The PDK used here is IHP SG13G2 with a modified .lib file: the timing, capacitance and power values were changed, while the .lef, .gds and wire RC files are unchanged. All results below are for the modified .lib, and differ from what the original PDK gives.

### src/rtl/online_ccm_pkg.sv
// Shared types and helpers for the sequential online constant-coefficient multiplier.
// Digits are {p,n} pairs; the value of digit i is (p-n)*2^i.
package online_ccm_pkg;

    localparam int DIGIT_W    = 2;
    localparam int MAX_DIGITS = 32;

    typedef logic [DIGIT_W*MAX_DIGITS-1:0] dvec_t;

    typedef enum logic [1:0] {
        IDLE = 2'd0,
        RUN  = 2'd1,
        DONE = 2'd2
    } state_e;

    function automatic int dig_bits(input int n);
        return DIGIT_W * n;
    endfunction

    // Negating a redundant number is just exchanging p and n in every digit.
    function automatic dvec_t digit_swap(input dvec_t v);
        dvec_t r;
        for (int i = 0; i < MAX_DIGITS; i++) begin
            r[DIGIT_W*i +: DIGIT_W] = {v[DIGIT_W*i], v[DIGIT_W*i+1]};
        end
        return r;
    endfunction

endpackage

### src/rtl/online_adder.sv
// Carry-free signed-digit adder: z = a + b + cin, one extra transfer digit on top.
// The transfer out of each position is chosen from the sign of the position below.
module online_adder
    import online_ccm_pkg::*;
#(
    parameter int N = 14
) (
    input  logic [dig_bits(N)-1:0]   a,
    input  logic [dig_bits(N)-1:0]   b,
    input  logic                     cin,
    output logic [dig_bits(N+1)-1:0] z
);

    logic signed [2:0] s_v;
    logic signed [2:0] t_v;
    logic signed [2:0] w_v;
    logic signed [2:0] t_prev;
    logic              lo_nonneg;

    function automatic logic signed [2:0] dval(input logic [1:0] d);
        return $signed({2'b00, d[1]}) - $signed({2'b00, d[0]});
    endfunction

    function automatic logic [1:0] denc(input logic signed [2:0] v);
        logic [1:0] r;
        case (v)
            3'b001:  r = 2'b10;
            3'b111:  r = 2'b01;
            default: r = 2'b00;
        endcase
        return r;
    endfunction

    always_comb begin
        z         = '0;
        s_v       = '0;
        t_v       = '0;
        w_v       = '0;
        t_prev    = $signed({2'b00, cin});
        lo_nonneg = 1'b1;
        for (int i = 0; i < N; i++) begin
            s_v = dval(a[2*i +: 2]) + dval(b[2*i +: 2]);
            t_v = '0;
            w_v = '0;
            // Pick w so that w + incoming transfer stays within {-1,0,1}.
            case (s_v)
                3'b010: t_v = 3'sd1;
                3'b110: t_v = -3'sd1;
                3'b001: begin
                    if (lo_nonneg) begin
                        t_v = 3'sd1;
                        w_v = -3'sd1;
                    end else begin
                        w_v = 3'sd1;
                    end
                end
                3'b111: begin
                    if (lo_nonneg) begin
                        w_v = -3'sd1;
                    end else begin
                        t_v = -3'sd1;
                        w_v = 3'sd1;
                    end
                end
                default: ;
            endcase
            z[2*i +: 2] = denc(w_v + t_prev);
            t_prev      = t_v;
            lo_nonneg   = ~s_v[2];
        end
        z[2*N +: 2] = denc(t_prev);
    end

endmodule

### src/rtl/online_ccm_seq.sv
// Sequential online multiplier: y = (neg ? -1 : 1) * coef * x, one adder reused
// LSB-first over the coefficient bits, stopping after the highest set bit.
module online_ccm_seq
    import online_ccm_pkg::*;
#(
    parameter int STAGE = 4,
    parameter int CW    = 8
) (
    input  logic                              clk,
    input  logic                              rst_n,
    input  logic                              in_valid,
    output logic                              in_ready,
    input  logic [dig_bits(STAGE)-1:0]        x,
    input  logic [CW-1:0]                     coef,
    input  logic                              neg,
    output logic                              out_valid,
    input  logic                              out_ready,
    output logic [dig_bits(STAGE+CW+2)-1:0]   y,
    output logic                              busy
);

    localparam int N  = STAGE + CW + 2;
    localparam int XW = dig_bits(N);

    state_e          state_q, state_d;
    logic [XW-1:0]   acc_q, acc_d;
    logic [XW-1:0]   xs_q, xs_d;
    logic [CW-1:0]   cs_q, cs_d;
    logic            neg_q, neg_d;
    logic [XW-1:0]   y_q, y_d;

    logic [XW-1:0]   addend;
    logic [XW+1:0]   z_w;
    logic [XW-1:0]   z_lo;

    assign addend = cs_q[0] ? xs_q : '0;
    assign z_lo   = z_w[XW-1:0];

    online_adder #(.N(N)) u_adder (
        .a   (acc_q),
        .b   (addend),
        .cin (1'b0),
        .z   (z_w)
    );

    always_comb begin
        state_d = state_q;
        acc_d   = acc_q;
        xs_d    = xs_q;
        cs_d    = cs_q;
        neg_d   = neg_q;
        y_d     = y_q;
        case (state_q)
            IDLE: begin
                if (in_valid) begin
                    xs_d  = XW'(x);
                    cs_d  = coef;
                    acc_d = '0;
                    neg_d = neg;
                    if (coef == '0) begin
                        state_d = DONE;
                        y_d     = '0;
                    end else begin
                        state_d = RUN;
                    end
                end
            end
            RUN: begin
                acc_d = z_lo;
                xs_d  = xs_q << DIGIT_W;
                cs_d  = cs_q >> 1;
                // No higher coefficient bits left: this add is the last one.
                if (cs_q[CW-1:1] == '0) begin
                    state_d = DONE;
                    y_d     = neg_q ? XW'(digit_swap(dvec_t'(z_lo))) : z_lo;
                end
            end
            DONE: begin
                if (out_ready) begin
                    state_d = IDLE;
                end
            end
            default: state_d = IDLE;
        endcase
    end

    always_ff @(posedge clk or negedge rst_n) begin
        if (!rst_n) begin
            state_q <= IDLE;
            acc_q   <= '0;
            xs_q    <= '0;
            cs_q    <= '0;
            neg_q   <= 1'b0;
            y_q     <= '0;
        end else begin
            state_q <= state_d;
            acc_q   <= acc_d;
            xs_q    <= xs_d;
            cs_q    <= cs_d;
            neg_q   <= neg_d;
            y_q     <= y_d;
        end
    end

    assign in_ready  = (state_q == IDLE);
    assign out_valid = (state_q == DONE);
    assign busy      = (state_q != IDLE);
    assign y         = y_q;

    // |coef*x| < 2^(STAGE+CW) keeps the two guard digits clear, so the dropped
    // transfer digit must never carry anything.
    a_transfer_zero: assert property (@(posedge clk) disable iff (!rst_n)
        (state_q == RUN) |-> (z_w[XW+1:XW] == 2'b00));

    a_guard_zero: assert property (@(posedge clk) disable iff (!rst_n)
        (state_q == RUN) |-> (acc_q[XW-1:XW-4] == 4'b0 && addend[XW-1:XW-4] == 4'b0));

endmodule
### config.mk
export PLATFORM = ihp-sg13g2
export DESIGN_NAME = online_ccm_seq
export DESIGN_NICKNAME = d
export VERILOG_FILES = /design/src/rtl/online_ccm_pkg.sv /design/src/rtl/online_adder.sv /design/src/rtl/online_ccm_seq.sv
export SDC_FILE = /design/constraint.sdc
export NUM_CORES = 1
export LEC_CHECK = 0
export ABC_AREA = 1
export BUFFER_PORTS_ARGS = -buffer_cell sg13g2_buf_4
export CORE_MARGIN = 24
export CORE_UTILIZATION = 25
export DETAILED_ROUTE_END_ITERATION = 12
export LIB_FILES = /design/modified/sg13g2_stdcell_typ_1p20V_25C.lib
export SKIP_CTS_REPAIR_TIMING = 1
export SYNTH_ARGS = -nofsm -noshare
export SYNTH_HDL_FRONTEND = slang
export SYNTH_SLANG_ARGS = --single-unit
### constraint.sdc
create_clock -name clk -period 1.4 [get_ports clk]
set_clock_uncertainty 0.1 [all_clocks]
set_input_delay 0.07 -clock clk [delete_from_list [all_inputs] [get_ports clk]]
set_output_delay 0.07 -clock clk [all_outputs]
set_load 0.05 [all_outputs]
### ihp-sg13g2_excerpts/config.mk
# Excerpt of ihp-sg13g2/config.mk
# The design's config.mk overrides what is set with ?=.
export DONT_USE_CELLS += \
sg13g2_lgcp_1 \
sg13g2_sighold \
sg13g2_slgcp_1 \
sg13g2_dfrbp_2
export IO_PLACER_V ?= Metal2
export IO_PLACER_H ?= Metal3
export CORE_MARGIN ?= 17.5
export PLACE_DENSITY ?= 0.65
export MIN_ROUTING_LAYER    ?= Metal2
export MAX_ROUTING_LAYER    ?= Metal5
### ihp-sg13g2_excerpts/tech.lef
# Excerpt of ihp-sg13g2/lef/sg13g2_tech.lef
LAYER Metal2
  TYPE ROUTING ;
  DIRECTION VERTICAL ;
  PITCH 0.48 ;
  WIDTH 0.20 ;
END Metal2
LAYER Metal3
  TYPE ROUTING ;
  DIRECTION HORIZONTAL ;
  PITCH 0.42 ;
  WIDTH 0.20 ;
END Metal3
LAYER Metal4
  TYPE ROUTING ;
  DIRECTION VERTICAL ;
  PITCH 0.48 ;
  WIDTH 0.20 ;
END Metal4
LAYER Metal5
  TYPE ROUTING ;
  DIRECTION HORIZONTAL ;
  PITCH 0.42 ;
  WIDTH 0.20 ;
END Metal5
# Excerpt of ihp-sg13g2/lef/sg13g2_stdcell.lef
SITE CoreSite
  CLASS CORE ;
  SIZE 0.48 BY 3.78 ;
END CoreSite
### ihp-sg13g2_excerpts/setRC.tcl
# Excerpt of ihp-sg13g2/setRC.tcl
# Resistance in kohm and capacitance in pF, per um of wire. Final timing uses extracted values instead.
set_layer_rc -layer Metal2 -resistance 2.53519E-03 -capacitance 1.69121E-04
set_layer_rc -layer Metal3 -resistance 1.54329E-03 -capacitance 1.82832E-04
set_layer_rc -layer Metal4 -resistance 6.31424E-04 -capacitance 1.66454E-04
set_layer_rc -layer Metal5 -resistance 6.84051E-04 -capacitance 8.57431E-05
set_wire_rc -signal -resistance 2.07259E-03 -capacitance 1.73072E-04
set_wire_rc -clock -resistance 2.48603E-03 -capacitance 1.44812E-04
### ihp-sg13g2_excerpts/modified/cells.lib
/* modified .lib: these are not the original PDK's values */
/* An excerpt, not the whole library; the values are the modified ones that the flow read. It holds,
   for a selection of cell families, the type with the most instances after synthesis (run 1). It
   also covers part of the worst setup path after synthesis (run 1). Delay tables are given for some
   arcs of that path, cut to the rows and columns near its slews and loads. The other tables are
   samples, cut to their first index points. Other cells, attributes and tables are omitted. */
/* /design/modified/sg13g2_stdcell_typ_1p20V_25C.lib (modified) */
library (sg13g2_stdcell_typ_1p20V_25C) {
  delay_model : table_lookup;
  capacitive_load_unit (1,pf);
  leakage_power_unit : "1pW";
  time_unit : "1ns";
  voltage_unit : "1V";
  nom_voltage : 1.2;
  power_lut_template (POWER_7x7ds1) {
    variable_1 : input_transition_time;
    variable_2 : total_output_net_capacitance;
  }
  lu_table_template (TIMING_DELAY_7x7ds1) {
    variable_1 : input_net_transition;
    variable_2 : total_output_net_capacitance;
  }
  power_lut_template (passive_POWER_7x1ds1) {
    variable_1 : input_transition_time;
  }
  cell (sg13g2_a21oi_1) {
    area : 9.072;
    cell_leakage_power : 163.702;
    pin (Y) {
      direction : "output";
      function : "!((A1*A2)+B1)";
      timing () {
        related_pin : "A1";
        timing_sense : negative_unate;
        timing_type : combinational;
        cell_rise (TIMING_DELAY_7x7ds1) {
          index_1 ("0.0186, 0.0966");
          index_2 ("0.001, 0.0234");
          values ( \
            "0.068958, 0.262693", \
            "0.106792, 0.310408" \
          );
        }
      }
    }
    pin (A1) {
      direction : "input";
      capacitance : 0.00388796;
      rise_capacitance : 0.00385184;
      fall_capacitance : 0.00392408;
    }
    pin (A2) {
      direction : "input";
      capacitance : 0.00393384;
      rise_capacitance : 0.00399361;
      fall_capacitance : 0.00387408;
    }
    pin (B1) {
      direction : "input";
      capacitance : 0.00371299;
      rise_capacitance : 0.00380395;
      fall_capacitance : 0.00362205;
    }
  }
  cell (sg13g2_and2_1) {
    area : 9.072;
    cell_leakage_power : 295.862;
    pin (X) {
      direction : "output";
      function : "(A*B)";
      timing () {
        related_pin : "A";
        timing_sense : positive_unate;
        timing_type : combinational;
        cell_rise (TIMING_DELAY_7x7ds1) {
          index_1 ("0.0186, 0.0966");
          index_2 ("0.001, 0.0234");
          values ( \
            "0.0563529, 0.11482", \
            "0.0837141, 0.143008" \
          );
        }
      }
    }
    pin (A) {
      direction : "input";
      capacitance : 0.00287309;
      rise_capacitance : 0.00287514;
      fall_capacitance : 0.00287104;
    }
    pin (B) {
      direction : "input";
      capacitance : 0.00286582;
      rise_capacitance : 0.00292613;
      fall_capacitance : 0.0028055;
    }
  }
  cell (sg13g2_buf_2) {
    area : 9.072;
    cell_leakage_power : 228.747;
    pin (X) {
      direction : "output";
      function : "A";
    }
    pin (A) {
      direction : "input";
      capacitance : 0.00235733;
      rise_capacitance : 0.0023967;
      fall_capacitance : 0.00231797;
    }
  }
  cell (sg13g2_buf_8) {
    area : 23.5872;
    pin (X) {
      direction : "output";
      function : "A";
      timing () {
        related_pin : "A";
        timing_sense : positive_unate;
        timing_type : combinational;
        cell_rise (TIMING_DELAY_7x7ds1) {
          index_1 ("0.0186, 0.0966");
          index_2 ("0.001, 0.1872");
          values ( \
            "0.0743076, 0.171186", \
            "0.124592, 0.223034" \
          );
        }
      }
    }
    pin (A) {
      direction : "input";
      capacitance : 0.0077092;
      rise_capacitance : 0.00783797;
      fall_capacitance : 0.00758045;
    }
  }
  cell (sg13g2_dfrbpq_1) {
    area : 48.9888;
    cell_leakage_power : 602.409;
    pin (Q) {
      direction : "output";
      function : "IQ";
      timing () {
        related_pin : "CLK";
        timing_sense : non_unate;
        timing_type : rising_edge;
        cell_fall (TIMING_DELAY_7x7ds1) {
          index_1 ("0.0186, 0.0966, 0.174");
          index_2 ("0.001, 0.0234, 0.039");
          values ( \
            "0.135771, 0.184024, 0.214483", \
            "0.168867, 0.217231, 0.247811", \
            "0.191116, 0.239454, 0.270001" \
          );
        }
      }
    }
    pin (CLK) {
      direction : "input";
      capacitance : 0.00290816;
      rise_capacitance : 0.00311782;
      fall_capacitance : 0.00266357;
      internal_power () {
        rise_power (passive_POWER_7x1ds1) {
          index_1 ("0.0186, 0.0966");
          values ( \
            "0.0115991, 0.0111935" \
          );
        }
      }
    }
    pin (D) {
      direction : "input";
      capacitance : 0.0014906;
      rise_capacitance : 0.00148001;
      fall_capacitance : 0.00150121;
    }
    pin (RESET_B) {
      direction : "input";
      capacitance : 0.00534099;
      rise_capacitance : 0.00535142;
      fall_capacitance : 0.0053323;
    }
    ff (IQ,IQN) {
      clear : "RESET_B'";
      clocked_on : "CLK";
      next_state : "D";
    }
  }
  cell (sg13g2_inv_1) {
    area : 5.4432;
    cell_leakage_power : 108.366;
    pin (Y) {
      direction : "output";
      function : "!(A)";
      timing () {
        related_pin : "A";
        timing_sense : negative_unate;
        timing_type : combinational;
        cell_fall (TIMING_DELAY_7x7ds1) {
          index_1 ("0.174, 0.3294, 0.6408");
          index_2 ("0.039, 0.0648");
          values ( \
            "0.292296, 0.387188", \
            "0.387337, 0.502502", \
            "0.529671, 0.681934" \
          );
        }
      }
    }
    pin (A) {
      direction : "input";
      capacitance : 0.00260938;
      rise_capacitance : 0.00265647;
      fall_capacitance : 0.0025623;
    }
  }
  cell (sg13g2_mux2_1) {
    area : 18.144;
    cell_leakage_power : 598.604;
    pin (X) {
      direction : "output";
      function : "(!S*A0)+(S*A1)";
      timing () {
        related_pin : "A0";
        timing_sense : positive_unate;
        timing_type : combinational;
        cell_rise (TIMING_DELAY_7x7ds1) {
          index_1 ("0.0186, 0.0966");
          index_2 ("0.001, 0.0234, 0.039");
          values ( \
            "0.0645429, 0.122237, 0.158501", \
            "0.0935559, 0.151521, 0.187865" \
          );
        }
      }
    }
    pin (A0) {
      direction : "input";
      capacitance : 0.00369813;
      rise_capacitance : 0.0037546;
      fall_capacitance : 0.00364165;
    }
    pin (A1) {
      direction : "input";
      capacitance : 0.00383653;
      rise_capacitance : 0.00389278;
      fall_capacitance : 0.00378029;
    }
    pin (S) {
      direction : "input";
      capacitance : 0.00671691;
      rise_capacitance : 0.00677846;
      fall_capacitance : 0.00665536;
    }
  }
  cell (sg13g2_nand2_1) {
    area : 7.2576;
    cell_leakage_power : 195.802;
    pin (Y) {
      direction : "output";
      function : "!(A*B)";
      internal_power () {
        related_pin : "B";
        rise_power (POWER_7x7ds1) {
          index_1 ("0.0186, 0.0966");
          index_2 ("0.001, 0.0234, 0.039");
          values ( \
            "0.00164961, 0.00177438, 0.00175351", \
            "0.0015206, 0.00165926, 0.00166365" \
          );
        }
      }
    }
    pin (A) {
      direction : "input";
      capacitance : 0.00337654;
      rise_capacitance : 0.00342534;
      fall_capacitance : 0.00332774;
    }
    pin (B) {
      direction : "input";
      capacitance : 0.0034844;
      rise_capacitance : 0.00362236;
      fall_capacitance : 0.00334643;
    }
  }
  cell (sg13g2_nand2_2) {
    area : 10.8864;
    pin (Y) {
      direction : "output";
      function : "!(A*B)";
      timing () {
        related_pin : "B";
        timing_sense : negative_unate;
        timing_type : combinational;
        cell_rise (TIMING_DELAY_7x7ds1) {
          index_1 ("0.0186, 0.0966");
          index_2 ("0.001, 0.0468");
          values ( \
            "0.0300275, 0.110196", \
            "0.0595027, 0.162875" \
          );
        }
      }
    }
    pin (A) {
      direction : "input";
      capacitance : 0.0065422;
      rise_capacitance : 0.00665054;
      fall_capacitance : 0.00643387;
    }
    pin (B) {
      direction : "input";
      capacitance : 0.00668436;
      rise_capacitance : 0.0069642;
      fall_capacitance : 0.00640452;
    }
  }
  cell (sg13g2_nor2_1) {
    area : 7.2576;
    cell_leakage_power : 120.239;
    pin (Y) {
      direction : "output";
      function : "!(A+B)";
      timing () {
        related_pin : "A";
        timing_sense : negative_unate;
        timing_type : combinational;
        cell_rise (TIMING_DELAY_7x7ds1) {
          index_1 ("0.0186, 0.0966, 0.174");
          index_2 ("0.039, 0.0648");
          values ( \
            "0.244307, 0.382117", \
            "0.273533, 0.411901", \
            "0.299856, 0.438315" \
          );
        }
      }
      timing () {
        related_pin : "B";
        timing_sense : negative_unate;
        timing_type : combinational;
        cell_rise (TIMING_DELAY_7x7ds1) {
          index_1 ("0.3294, 0.6408");
          index_2 ("0.001, 0.0234, 0.039");
          values ( \
            "0.081409, 0.274225, 0.368098", \
            "0.102521, 0.355873, 0.471897" \
          );
        }
        cell_fall (TIMING_DELAY_7x7ds1) {
          index_1 ("0.0966, 0.174, 0.3294");
          index_2 ("0.001, 0.0234, 0.039");
          values ( \
            "0.0401727, 0.111396, 0.146188", \
            "0.0507255, 0.143366, 0.184315", \
            "0.0640484, 0.19117, 0.243945" \
          );
        }
      }
      internal_power () {
        related_pin : "B";
        rise_power (POWER_7x7ds1) {
          index_1 ("0.0186, 0.0966, 0.174");
          index_2 ("0.001, 0.0234, 0.039");
          values ( \
            "0.00161027, 0.00191146, 0.00191327", \
            "0.00155014, 0.00172886, 0.00175447", \
            "0.00166122, 0.00171292, 0.00172664" \
          );
        }
      }
    }
    pin (A) {
      direction : "input";
      capacitance : 0.00349678;
      rise_capacitance : 0.00346401;
      fall_capacitance : 0.00352956;
    }
    pin (B) {
      direction : "input";
      capacitance : 0.00335692;
      rise_capacitance : 0.00344169;
      fall_capacitance : 0.00327214;
    }
  }
  cell (sg13g2_o21ai_1) {
    area : 9.072;
    cell_leakage_power : 188.694;
    pin (Y) {
      direction : "output";
      function : "!((A1+A2)*B1)";
      timing () {
        related_pin : "A1";
        timing_sense : negative_unate;
        timing_type : combinational;
        cell_rise (TIMING_DELAY_7x7ds1) {
          index_1 ("0.0186, 0.0966");
          index_2 ("0.001, 0.0234");
          values ( \
            "0.0775361, 0.259407", \
            "0.110604, 0.296997" \
          );
        }
      }
    }
    pin (A1) {
      direction : "input";
      capacitance : 0.00414701;
      rise_capacitance : 0.00426094;
      fall_capacitance : 0.00403307;
    }
    pin (A2) {
      direction : "input";
      capacitance : 0.00410894;
      rise_capacitance : 0.00433887;
      fall_capacitance : 0.003879;
    }
    pin (B1) {
      direction : "input";
      capacitance : 0.00394784;
      rise_capacitance : 0.00405853;
      fall_capacitance : 0.00383716;
    }
  }
  cell (sg13g2_or3_1) {
    area : 12.7008;
    cell_leakage_power : 208.488;
    pin (X) {
      direction : "output";
      function : "(A+B+C)";
      timing () {
        related_pin : "A";
        timing_sense : positive_unate;
        timing_type : combinational;
        cell_rise (TIMING_DELAY_7x7ds1) {
          index_1 ("0.0186, 0.0966, 0.174");
          index_2 ("0.001, 0.0234");
          values ( \
            "0.0684298, 0.140129", \
            "0.111769, 0.183886", \
            "0.141233, 0.214508" \
          );
        }
      }
    }
    pin (A) {
      direction : "input";
      capacitance : 0.00254235;
      rise_capacitance : 0.00255271;
      fall_capacitance : 0.00253199;
    }
    pin (B) {
      direction : "input";
      capacitance : 0.00247708;
      rise_capacitance : 0.00251309;
      fall_capacitance : 0.00244106;
    }
    pin (C) {
      direction : "input";
      capacitance : 0.00235502;
      rise_capacitance : 0.0024494;
      fall_capacitance : 0.00226064;
    }
  }
  cell (sg13g2_xnor2_1) {
    area : 14.5152;
    cell_leakage_power : 446.016;
    pin (Y) {
      direction : "output";
      function : "!(A^B)";
      timing () {
        related_pin : "A";
        timing_sense : non_unate;
        timing_type : combinational;
        cell_rise (TIMING_DELAY_7x7ds1) {
          index_1 ("0.0186, 0.0966");
          index_2 ("0.001, 0.0234, 0.039");
          values ( \
            "0.083226, 0.285215, 0.422811", \
            "0.125365, 0.334432, 0.472585" \
          );
        }
      }
    }
    pin (A) {
      direction : "input";
      capacitance : 0.00708346;
      rise_capacitance : 0.00712527;
      fall_capacitance : 0.00704164;
    }
    pin (B) {
      direction : "input";
      capacitance : 0.00641127;
      rise_capacitance : 0.00643811;
      fall_capacitance : 0.00638443;
    }
  }
}
(results with the modified .lib)
# Word-level counts from Yosys, hierarchy flattened
# Cells that the tools add are included.
# totals
ff_bits	95
latch_bits	0
ram_bits	0
rom_bits	0
input_bits	21
output_inout_bits	31
wordCells	268
memories	0
# op_classes
add_sub_neg	55
mul	0
div_mod_pow	0
magnitude_cmp	0
eq_ne	88
n_shift	0
muxes	95
bitwise_logic	0
reduce_logical	24
# op_table
operator	n
$mux W28	7
$pmux W28 S2	3
$pmux W3 S4	12
$eq A3 B3 Y1 const B	41
$mux W3	39
$eq A3 B1 Y1 const B	28
$add A3 B3 Y3	27
$pmux W2 S2	14
$sub A1 B1 Y2	28
$eq A3 B2 Y1 const B	13
$reduce_or A2 Y1	15
$pmux W8 S2	1
$mux W1	12
$logic_not A8 Y1	1
$mux W2	4
$mux W8	1
$logic_not A7 Y1	1
$pmux W2 S3	1
$pmux W3 S2	1
$ne A2 B1 Y1 const B	2
$ne A2 B2 Y1 const B	2
$reduce_and A2 Y1	2
$reduce_and A4 Y1	1
$reduce_bool A2 Y1	2
4 further kinds	4

# Longest topological paths before layout
# Gate-level depths: netlist (run 1).
# depth
depth_word	12
depth_mapped	17
ltp_nobuf	16

# By module
# A second synthesis (run 1) with hierarchy kept.
# hier_totals
hier_cells	1081
hier_area_um2	13261.4
# by_module_without_submodules
mod	instances	cells_each	area_each_um2	seq_area_each_um2
online_ccm_seq	1	577	8986.7	4653.9
online_adder	1	504	4274.7	0.0

# Worst setup path after synthesis (run 1)
# No wires, ideal clock.
# synth_path
path_kind	reg-to-reg
start	register state_q[0]
end	register y_q[24], in the netlist y[24]
setup_time_ns	0.106
arrival_time_ns	1.849
required_time_ns	1.194
path_slack_ns	-0.656
path_stages_with_launch	11
n_path_buf	3
period_less_slack_ns	2.056
path_cell_list	dfrbpq_1 -> nor2_1 -> inv_1 -> nor2_1 -> nor2_1 -> buf_4 -> nand2_1 -> buf_8 -> buf_4 -> nand2_1 -> nand2_2
# synth_between
elab_chain_len	3
elab_cells_between_ends	8
cone_classes	eq/ne: 4; mux: 1; reduce/logical: 3
# synth_lines
element	line	source
from (decl)	online_ccm_seq.sv:25	state_e state_q, state_d;
from (signal assigned)	online_ccm_seq.sv:96	state_q <= state_d;
$logic_not A2 Y1 *	--	
net in_ready	online_ccm_seq.sv:12	output logic in_ready,
$ne A2 B1 Y1 (no source line) (tied with other cells)	--	
$reduce_and A4 Y1 (no source line)	--	
to (signal assigned)	online_ccm_seq.sv:101	y_q <= y_d;
to (decl)	online_ccm_seq.sv:30	logic [XW-1:0] y_q, y_d;
# Mark *: on every way through the listed nets, which the timed path passes. The rest lies on a longest branch.
# A chain may end at the register's enable or synchronous reset.

# Worst setup path in the final report (run 1)
# layout_path
start	register cs_q[0]
end	register y_q[13], in the netlist y[13]
# layout_between
elab_chain_len	12
elab_cells_between_ends	26
cone_classes	add/sub: 7; eq/ne: 8; mux: 10; reduce/logical: 1
# layout_lines
element	line	source
from (decl)	online_ccm_seq.sv:28	logic [CW-1:0] cs_q, cs_d;
from (signal assigned)	online_ccm_seq.sv:99	cs_q <= cs_d;
$mux W28 *	online_ccm_seq.sv:36	assign addend = cs_q[0] ? xs_q : '0;
$sub A1 B1 Y2	online_adder.sv:21	return $signed({2'b00, d[1]}) - $signed({2'b00, d[0]});
$add A3 B3 Y3	online_adder.sv:42	s_v = dval(a[2*i +: 2]) + dval(b[2*i +: 2]);
$eq A3 B1 Y1 / $eq A3 B3 Y1 (equally long branches)	online_adder.sv:46	case (s_v)
$reduce_or A2 Y1 (no source line)	--	
$mux W3	--	
$add A3 B3 Y3 *	online_adder.sv:67	z[2*i +: 2] = denc(w_v + t_prev);
$eq A3 B3 Y1 / $eq A3 B1 Y1 (equally long branches)	online_adder.sv:26	case (v)
$pmux W2 S2 *	online_adder.sv:26	
$mux W28 *	online_ccm_seq.sv:75	y_d = neg_q ? XW'(digit_swap(dvec_t'(z_lo))) : z_lo;
$mux W28 *	online_ccm_seq.sv:73	if (cs_q[CW-1:1] == '0) begin
$pmux W28 S2 *	online_ccm_seq.sv:53	case (state_q)
# Every way passes the cells marked *; elsewhere a longest branch is shown, timed or not. The select of a mux whose other input is x is not followed.

# Cells and area after synthesis (run 1), for the excerpt's cell types
# synth_cell_usage
cell	n	total_area_um2
nor2_1	171	1241.0
inv_1	135	734.8
nand2_1	134	972.5
dfrbpq_1	94	4604.9
o21ai_1	45	408.2
a21oi_1	36	326.6
and2_1	24	217.7
nand2_2	23	250.4
buf_2	13	117.9
or3_1	6	76.2
xnor2_1	4	58.1
buf_8	1	23.6
mux2_1	1	18.1
other types (20)	278	3078.9
all cells	965	12129.2

# Cell delays on the worst setup path before layout (run 1)
# No wires, ideal clock.
# synth_launch
path_kind	reg-to-reg
launch_clk_at_ns	0.0000
# synth_path_arcs
cell	arc	edges	in_slew_ns	load_cap_pF	cell_delay_ns	t_out_ns
dfrbpq_1	CLK->Q	rise->fall	0.0000	0.0156	0.1594	0.1594
nor2_1	A->Y	fall->rise	0.0497	0.0561	0.3473	0.5067
inv_1	A->Y	rise->fall	0.4369	0.0569	0.5252	1.0320
nor2_1	B->Y	fall->rise	0.3911	0.0103	0.1708	1.2028
nor2_1	B->Y	rise->fall	0.1490	0.0032	0.0557	1.2585
buf_4	A->X	fall->fall	0.0383	0.0226	0.1156	1.3741
nand2_1	B->Y	fall->rise	0.0435	0.0078	0.0682	1.4422
buf_8	A->X	rise->rise	0.0602	0.0328	0.1178	1.5600
buf_4	A->X	rise->rise	0.0419	0.0345	0.1474	1.7074
nand2_1	A->Y	rise->fall	0.0687	0.0064	0.0858	1.7932
nand2_2	B->Y	fall->rise	0.0845	0.0015	0.0560	1.8492
# synth_capture
arrival_time_ns	1.8492
required_time_ns	1.1935
path_slack_ns	-0.6557

(results with the modified .lib)
==> results of run 1 <==
cells in the final DEF, fill, tap and decap left out, drive strengths merged:
cell and n:
a21oi 37, a22oi 3, and2 24, buf 273
dfrbpq 94, dlygate4sd3 19, inv 146, mux2 1
nand2 157, nand2b 12, nand3 4, nor2 211
nor2b 128, nor3 53, nor4 3, o21ai 45
or2 1, or3 8, xnor2 4, xor2 1
cell type report:
class                   instances  area (um^2)  area share
multi-input cells             692         6790       0.423
flip-flops and latches         94         4610       0.287
repair buffers                260         2880       0.180
inverters                     146          898      0.0559
clock buffers                  32          873      0.0544
sequential cells by signal, summed over array words and instances (netlist names):
name	flops
acc_q	27
cs_q	8
neg_q	1
state_q	2
xs_q	28
y	28
metal layers:
layer   up-vias  GRT usage  routed length, um
Metal2     2621      0.110              14100
Metal1     3497          -                  -
Metal3       57     0.0698               9890
Metal4        7          0                235
Metal5        -          0                 24
power by group through the flow:
stage                     sequential [mW]  clock (mW)  combinational, mW
after global placement               5.65           0               7.76
after floorplan                      6.01           0               5.48
after detailed placement             5.67           0               7.92
after CTS                            5.62        2.34               7.96
after global routing                 5.72        2.45               9.62
final                                5.63        2.31               8.64
cells by family after synthesis:
logic type,synth area share
flops,0.380
compound gates,0.0645
buf+inv,0.108
simple gates,0.441
xor+xnor,0.00598
mux,0.00150
through the flow:
| stage | total power, mW | setup WS [ns] |
|---|---|---|
| 6_report | 16.6 | -0.242 |
| 5_1_grt | 17.8 | -0.343 |
| 4_1_cts | 15.9 | -0.261 |
| 3_5_place_dp | 13.6 | -0.197 |
| 3_3_place_gp | 13.4 | -0.166 |
| 2_1_floorplan | 11.5 | -0.0758 |
worst paths after layout:
path	startpoint	to	slack, ns	cells past startpoint
worst max-delay path	cs_q[0]	y[13]	-0.24	12
worst min-delay path	coef[0]	cs_q[0]	0.04	4
worst max register to register	cs_q[0]	y[13]	-0.24	12
worst min register to register	y[27]	y[27]	0.19	2
max in group asynchronous	rst_n	y[13]	0.33	4
min in group asynchronous	rst_n	xs_q[19]	0.33	2
worst register-to-register path, delay by kind of cell (launching register included):
kind / cells / stage delay (ns)
buffers and inverters: 1 / 0.15
flip-flops: 1 / 0.24
AND/OR/NAND/NOR: 11 / 1.06
==> flow_summary_export.csv, run 1 <==
group,metric,value,unit
place,place_congestion,0.475,
sta,finalHoldViolCount,0,
setup_path,crit_top_cell,"nor2b_2",
setup_path,cp_max_fo,6,
floorplanning,io_pins,52,
finish,fin_util,0.339,
worst_hold_path,hold_path_class,"in2reg",
cts,cts_sinks,94,
detailed_routing,avgViaCountPerCell,5.05,
yosys,ys_seq_elements,94,
finish,stdcell_area,16100,um^2
setup_path,critical_path_class,"reg2reg",
finish,final_cells,1224,
setup_path,path_buf_inv,1,
sta,rsz0062_at_grt,"true",
place,dp.cells,1168,
outcome,status,"finished with violations",
detailed_routing,antenna_left,0,
setup_path,startpoint_type,"flop",
yosys,syn_avg_cell_area,12.6,um^2
place,dpl-instance-area,14200,um^2
setup_path,crit_slowest_cell,"dfrbpq_2",
setup_path,cp_slowest_stage_delay,0.24,ns
detailed_routing,wl_per_cell,19.8,um
power_and_ir_drop,p_seq_frac,0.340,
cts,clockRootBuffer,"buf_8",
outcome,violations,"max-fanout violations, negative setup slack",
finish,nNetsFinal,1232,
sta,worst_pin_slew,0.406,ns
floorplanning,die_w,268,um
sta,drv_fanout,1,
global_route,grt_pass1_vias,6118,
finish,drive_above_1_share,0.329,
cts,cts_max_path_buffers,2,
cts,cts_tree,"done",
sta,fin_ws,-0.242,ns
floorplanning,taps,0,
sta,hold_ws,0.0442,ns
yosys,synth_area,12100,um^2
global_route,grt_usage,0.0440,
sta,relSlewSlack,0.838,
cts,cts_made_buffers,17,
cts,clk_pin_slew,0.04,ns
yosys,synth_common_cells,"nor2_1 (171), inv_1 (135), nand2_1 (134), dfrbpq_1 (94), nor2b_2 (65)",
finish,fillers,3143,
sta,fin_crit_sh,1.17,
sta,fin_crit,1.64,ns
sta,setup_viol,54,
power_and_ir_drop,switchingPower,6.72,mW
detailed_routing,vias,6182,
sta,tns,-8.85,ns
detailed_routing,drc_errors,0,
yosys,seq_area_frac_synth,0.380,
floorplanning,start_util,0.256,
power_and_ir_drop,p_per_area,1030,nW/um^2
flow_run,maxCapViolCount,0,
setup_path,critical_path_required,1.60,ns
yosys,syn_nets,986,
place,hpwl,18800,um
yosys,synth.most_common_cell,"nor2_1",
floorplanning,dieArea,72000,um^2
power_and_ir_drop,combinationalPowerShare,0.521,
power_and_ir_drop,p_clk_frac,0.139,
floorplanning,die_h,268,um
yosys,synth_cells,965,
sta,fmax,0.609,GHz
yosys,synth_top_area_share,0.380,
yosys,synth_ff_type,"dfrbpq_1",
finish,areaGrowthSynthToFinish,32.4,%
place,port_buffers,51,
floorplanning,core_area,47400,um^2
yosys,synth_area_leaders,"dfrbpq_1 (38%), nor2_1 (10%), nand2_1 (8.0%), nor2b_2 (6.8%), inv_1 (6.1%)",
setup_path,crit_arrival,1.84,ns
sta,slew_viol_final,0,
yosys,yosys.area.top_type,"dfrbpq_1",
global_route,grt_pass1_wl,37900,um
global_route,grt.overflow.total,0,
power_and_ir_drop,p_int,9.85,mW
power_and_ir_drop,peakVddDrop,33200,uV
global_route,grt_max_degree,17,
floorplanning,rows,57,
detailed_routing,dr.pass1.iters,4,
cts,insertion_delay,0.40,ns
cts,htree_num_levels,4,
setup_path,crit_family,"simple AND/OR/NAND/NOR gates",
detailed_routing,wl,24300,um
detailed_routing,drt_iter0_markers,188,
setup_path,cp_cell_sequence,"buf_8, and2_1, nand2_2, nand2_2, nor2b_2, nor2b_2, or3_1, nor2b_2, nor2b_1, nor2b_1, nand2_1, nand2_1",
power_and_ir_drop,netSwitchingFraction,0.405,
yosys,yosys_warnings,1,
yosys,synth_cell_types,33,
global_route,antenna_found_initial,0,
setup_path,crit_path_end_kind,"flop",
power_and_ir_drop,p_leak,3990,nW
finish,antennaDiodeCount,0,
(Power assumes the default switching activity.)
==> run 2: changes to the inputs <==
CORE_UTILIZATION = 33   (was 25)
(results with the modified .lib)
==> flow_summary_export.csv, run 2 (synthesis results as in run 1) <==
group,metric,value,unit
cts,clk_pin_slew,0.04,ns
detailed_routing,wl_metal2,12400,um
floorplanning,rows,50,
cts,cts_max_path_buffers,2,
finish,final_common_cell,"nor2_1",
global_route,grt_pass1_wl,35500,um
worst_hold_path,hold_depth,4,
sta,tns,-7.84,ns
setup_path,rrSetupSlack,-0.22,ns
sta,finalHoldViolCount,0,
floorplanning,taps,0,
setup_path,crit_top_cell,"nor2b_2",
setup_path,critical_path_class,"reg2reg",
setup_path,startpoint_type,"flop",
setup_path,path_buf_inv,2,
detailed_routing,drt_iter0_markers,207,
sta,rsz0062_at_grt,"true",
floorplanning,dieArea,57500,um^2
sta,setup_viol,56,
setup_path,cp_cell_sequence,"buf_8, buf_16, nand2_2, nor2_1, nor2_2, nor2b_2, nor2b_2, nor3_1, or3_1, nor2b_2, nor2b_1, nor2b_2, nand2_1, nand2_1",
floorplanning,core_area,36200,um^2
finish,drive_above_1_share,0.285,
detailed_routing,top_layer,"Metal4",
setup_path,r2r_end,"y[16]",
place,port_buffers,51,
finish,antennaDiodeCount,0,
setup_path,reg2reg_depth,14,
finish,areaGrowthSynthToFinish,29.9,%
global_route,antenna_found_initial,0,
global_route,grt_usage,0.0515,
outcome,violations,"max-fanout violations, negative setup slack",
worst_hold_path,hold_path_class,"in2reg",
sta,fmax,0.617,GHz
setup_path,crit_slowest_cell,"dfrbpq_2",
cts,cts_made_buffers,17,
power_and_ir_drop,p_leak,2630,nW
finish,layout_common_cells,"nor2_1 (157), buf_1 (146), inv_1 (128), nand2_1 (120), dfrbpq_1 (91)",
cts,clockRootBuffer,"buf_8",
finish,final_cells,1216,
finish,fin_util,0.435,
detailed_routing,vias,6199,
power_and_ir_drop,p_per_area,1020,nW/um^2
setup_path,cp_max_fo,8,
sta,fin_ws,-0.221,ns
finish,multi_input_area,6570,um^2
detailed_routing,avgViaCountPerCell,5.10,
finish,nNetsFinal,1224,
floorplanning,die_w,240,um
sta,worst_pin_slew,0.372,ns
setup_path,timing.rr.start,"cs_q[0]",
place,hpwl,17700,um
sta,fin_crit,1.62,ns
setup_path,crit_path_end_kind,"flop",
global_route,grt.overflow.total,0,
sta,fin_crit_sh,1.16,
sta,relSlewSlack,0.852,
outcome,status,"finished with violations",
cts,insertion_delay,0.40,ns
cts,cts_sinks,94,
sta,drv_fanout,1,
detailed_routing,antenna_left,0,
cts,htree_num_levels,4,
finish,fillers,2271,
detailed_routing,dr_wl_metal3,9880,um
detailed_routing,wl,22900,um
floorplanning,die_h,240,um
global_route,grt_pass1_vias,5972,
place,post-place-ws,-0.232,ns
setup_path,cp_slowest_stage_delay,0.19,ns
finish,regArea,4610,um^2
detailed_routing,drc_errors,0,
place,place_congestion,0.491,
detailed_routing,dr.pass1.iters,4,
floorplanning,io_pins,52,
flow_run,maxCapViolCount,0,
setup_path,crit_family,"simple AND/OR/NAND/NOR gates",
global_route,grt_max_degree,17,
setup_path,critical_path_required,1.59,ns
cts,cts_tree,"done",
worst_hold_path,hp-start,"coef[0]",
floorplanning,start_util,0.335,
worst_hold_path,min_to,"cs_q[0]",
detailed_routing,metal4WireLength,629,um
place,dp.cells,1162,
sta,slew_viol_final,0,
power_and_ir_drop,peakVddDrop,46900,uV
detailed_routing,wl_per_cell,18.9,um
setup_path,crit_arrival,1.81,ns
## run 2: changes by cell type in the layout (fill, tap and decap cells not counted), sizes merged
cell,before,now
buf,273,265
## run 2: layout make-up
| class | count | share of cell area |
|---|---|---|
| clock buffer | 32 | 0.0554 |
| inverter | 146 | 0.0546 |
| sequential | 94 | 0.293 |
| timing repair buffer | 252 | 0.180 |
| multi-input combinational | 692 | 0.417 |
## run 2: how the worst max path moves through the flow
stage	startpoint	to	slack [ns]	cells after the start
floorplan	cs_q[0]	y[24]	-0.08	13
global placement	cs_q[0]	y[25]	-0.19	15
detailed placement	cs_q[0]	y[5]	-0.23	13
CTS	cs_q[0]	y[24]	-0.24	14
global route	cs_q[0]	y[18]	-0.35	17
finish	cs_q[0]	y[16]	-0.22	14
## run 2: per-stage QoR
stage	hold WS [ns]	power, mW	cell area, um^2
floorplan	0.0554	11.5	12400
global placement	0.183	13.4	14200
detailed placement	0.180	13.5	14200
CTS	-0.242	15.8	15100
global route	0.0550	17.3	15800
finish	0.0241	16.1	15800
## run 2: worst min-delay path, cell delays in order
cell and delay [ns]:
buf_4 0.08, buf_1 0.10, o21ai_1 0.16, o21ai_1 0.08
## run 2: where the power goes
part	internal (mW)	total, mW	switching [mW]
Sequential	5.22	5.61	0.393
Combinational	3.11	8.22	5.11
Clock	1.43	2.28	0.846
## run 2: layer usage
layer / GRT usage / vias to the layer above
Metal3: 0.0852 / 90
Metal1: - / 3482
Metal4: 0 / 0
Metal5: 0 / -
Metal2: 0.125 / 2627
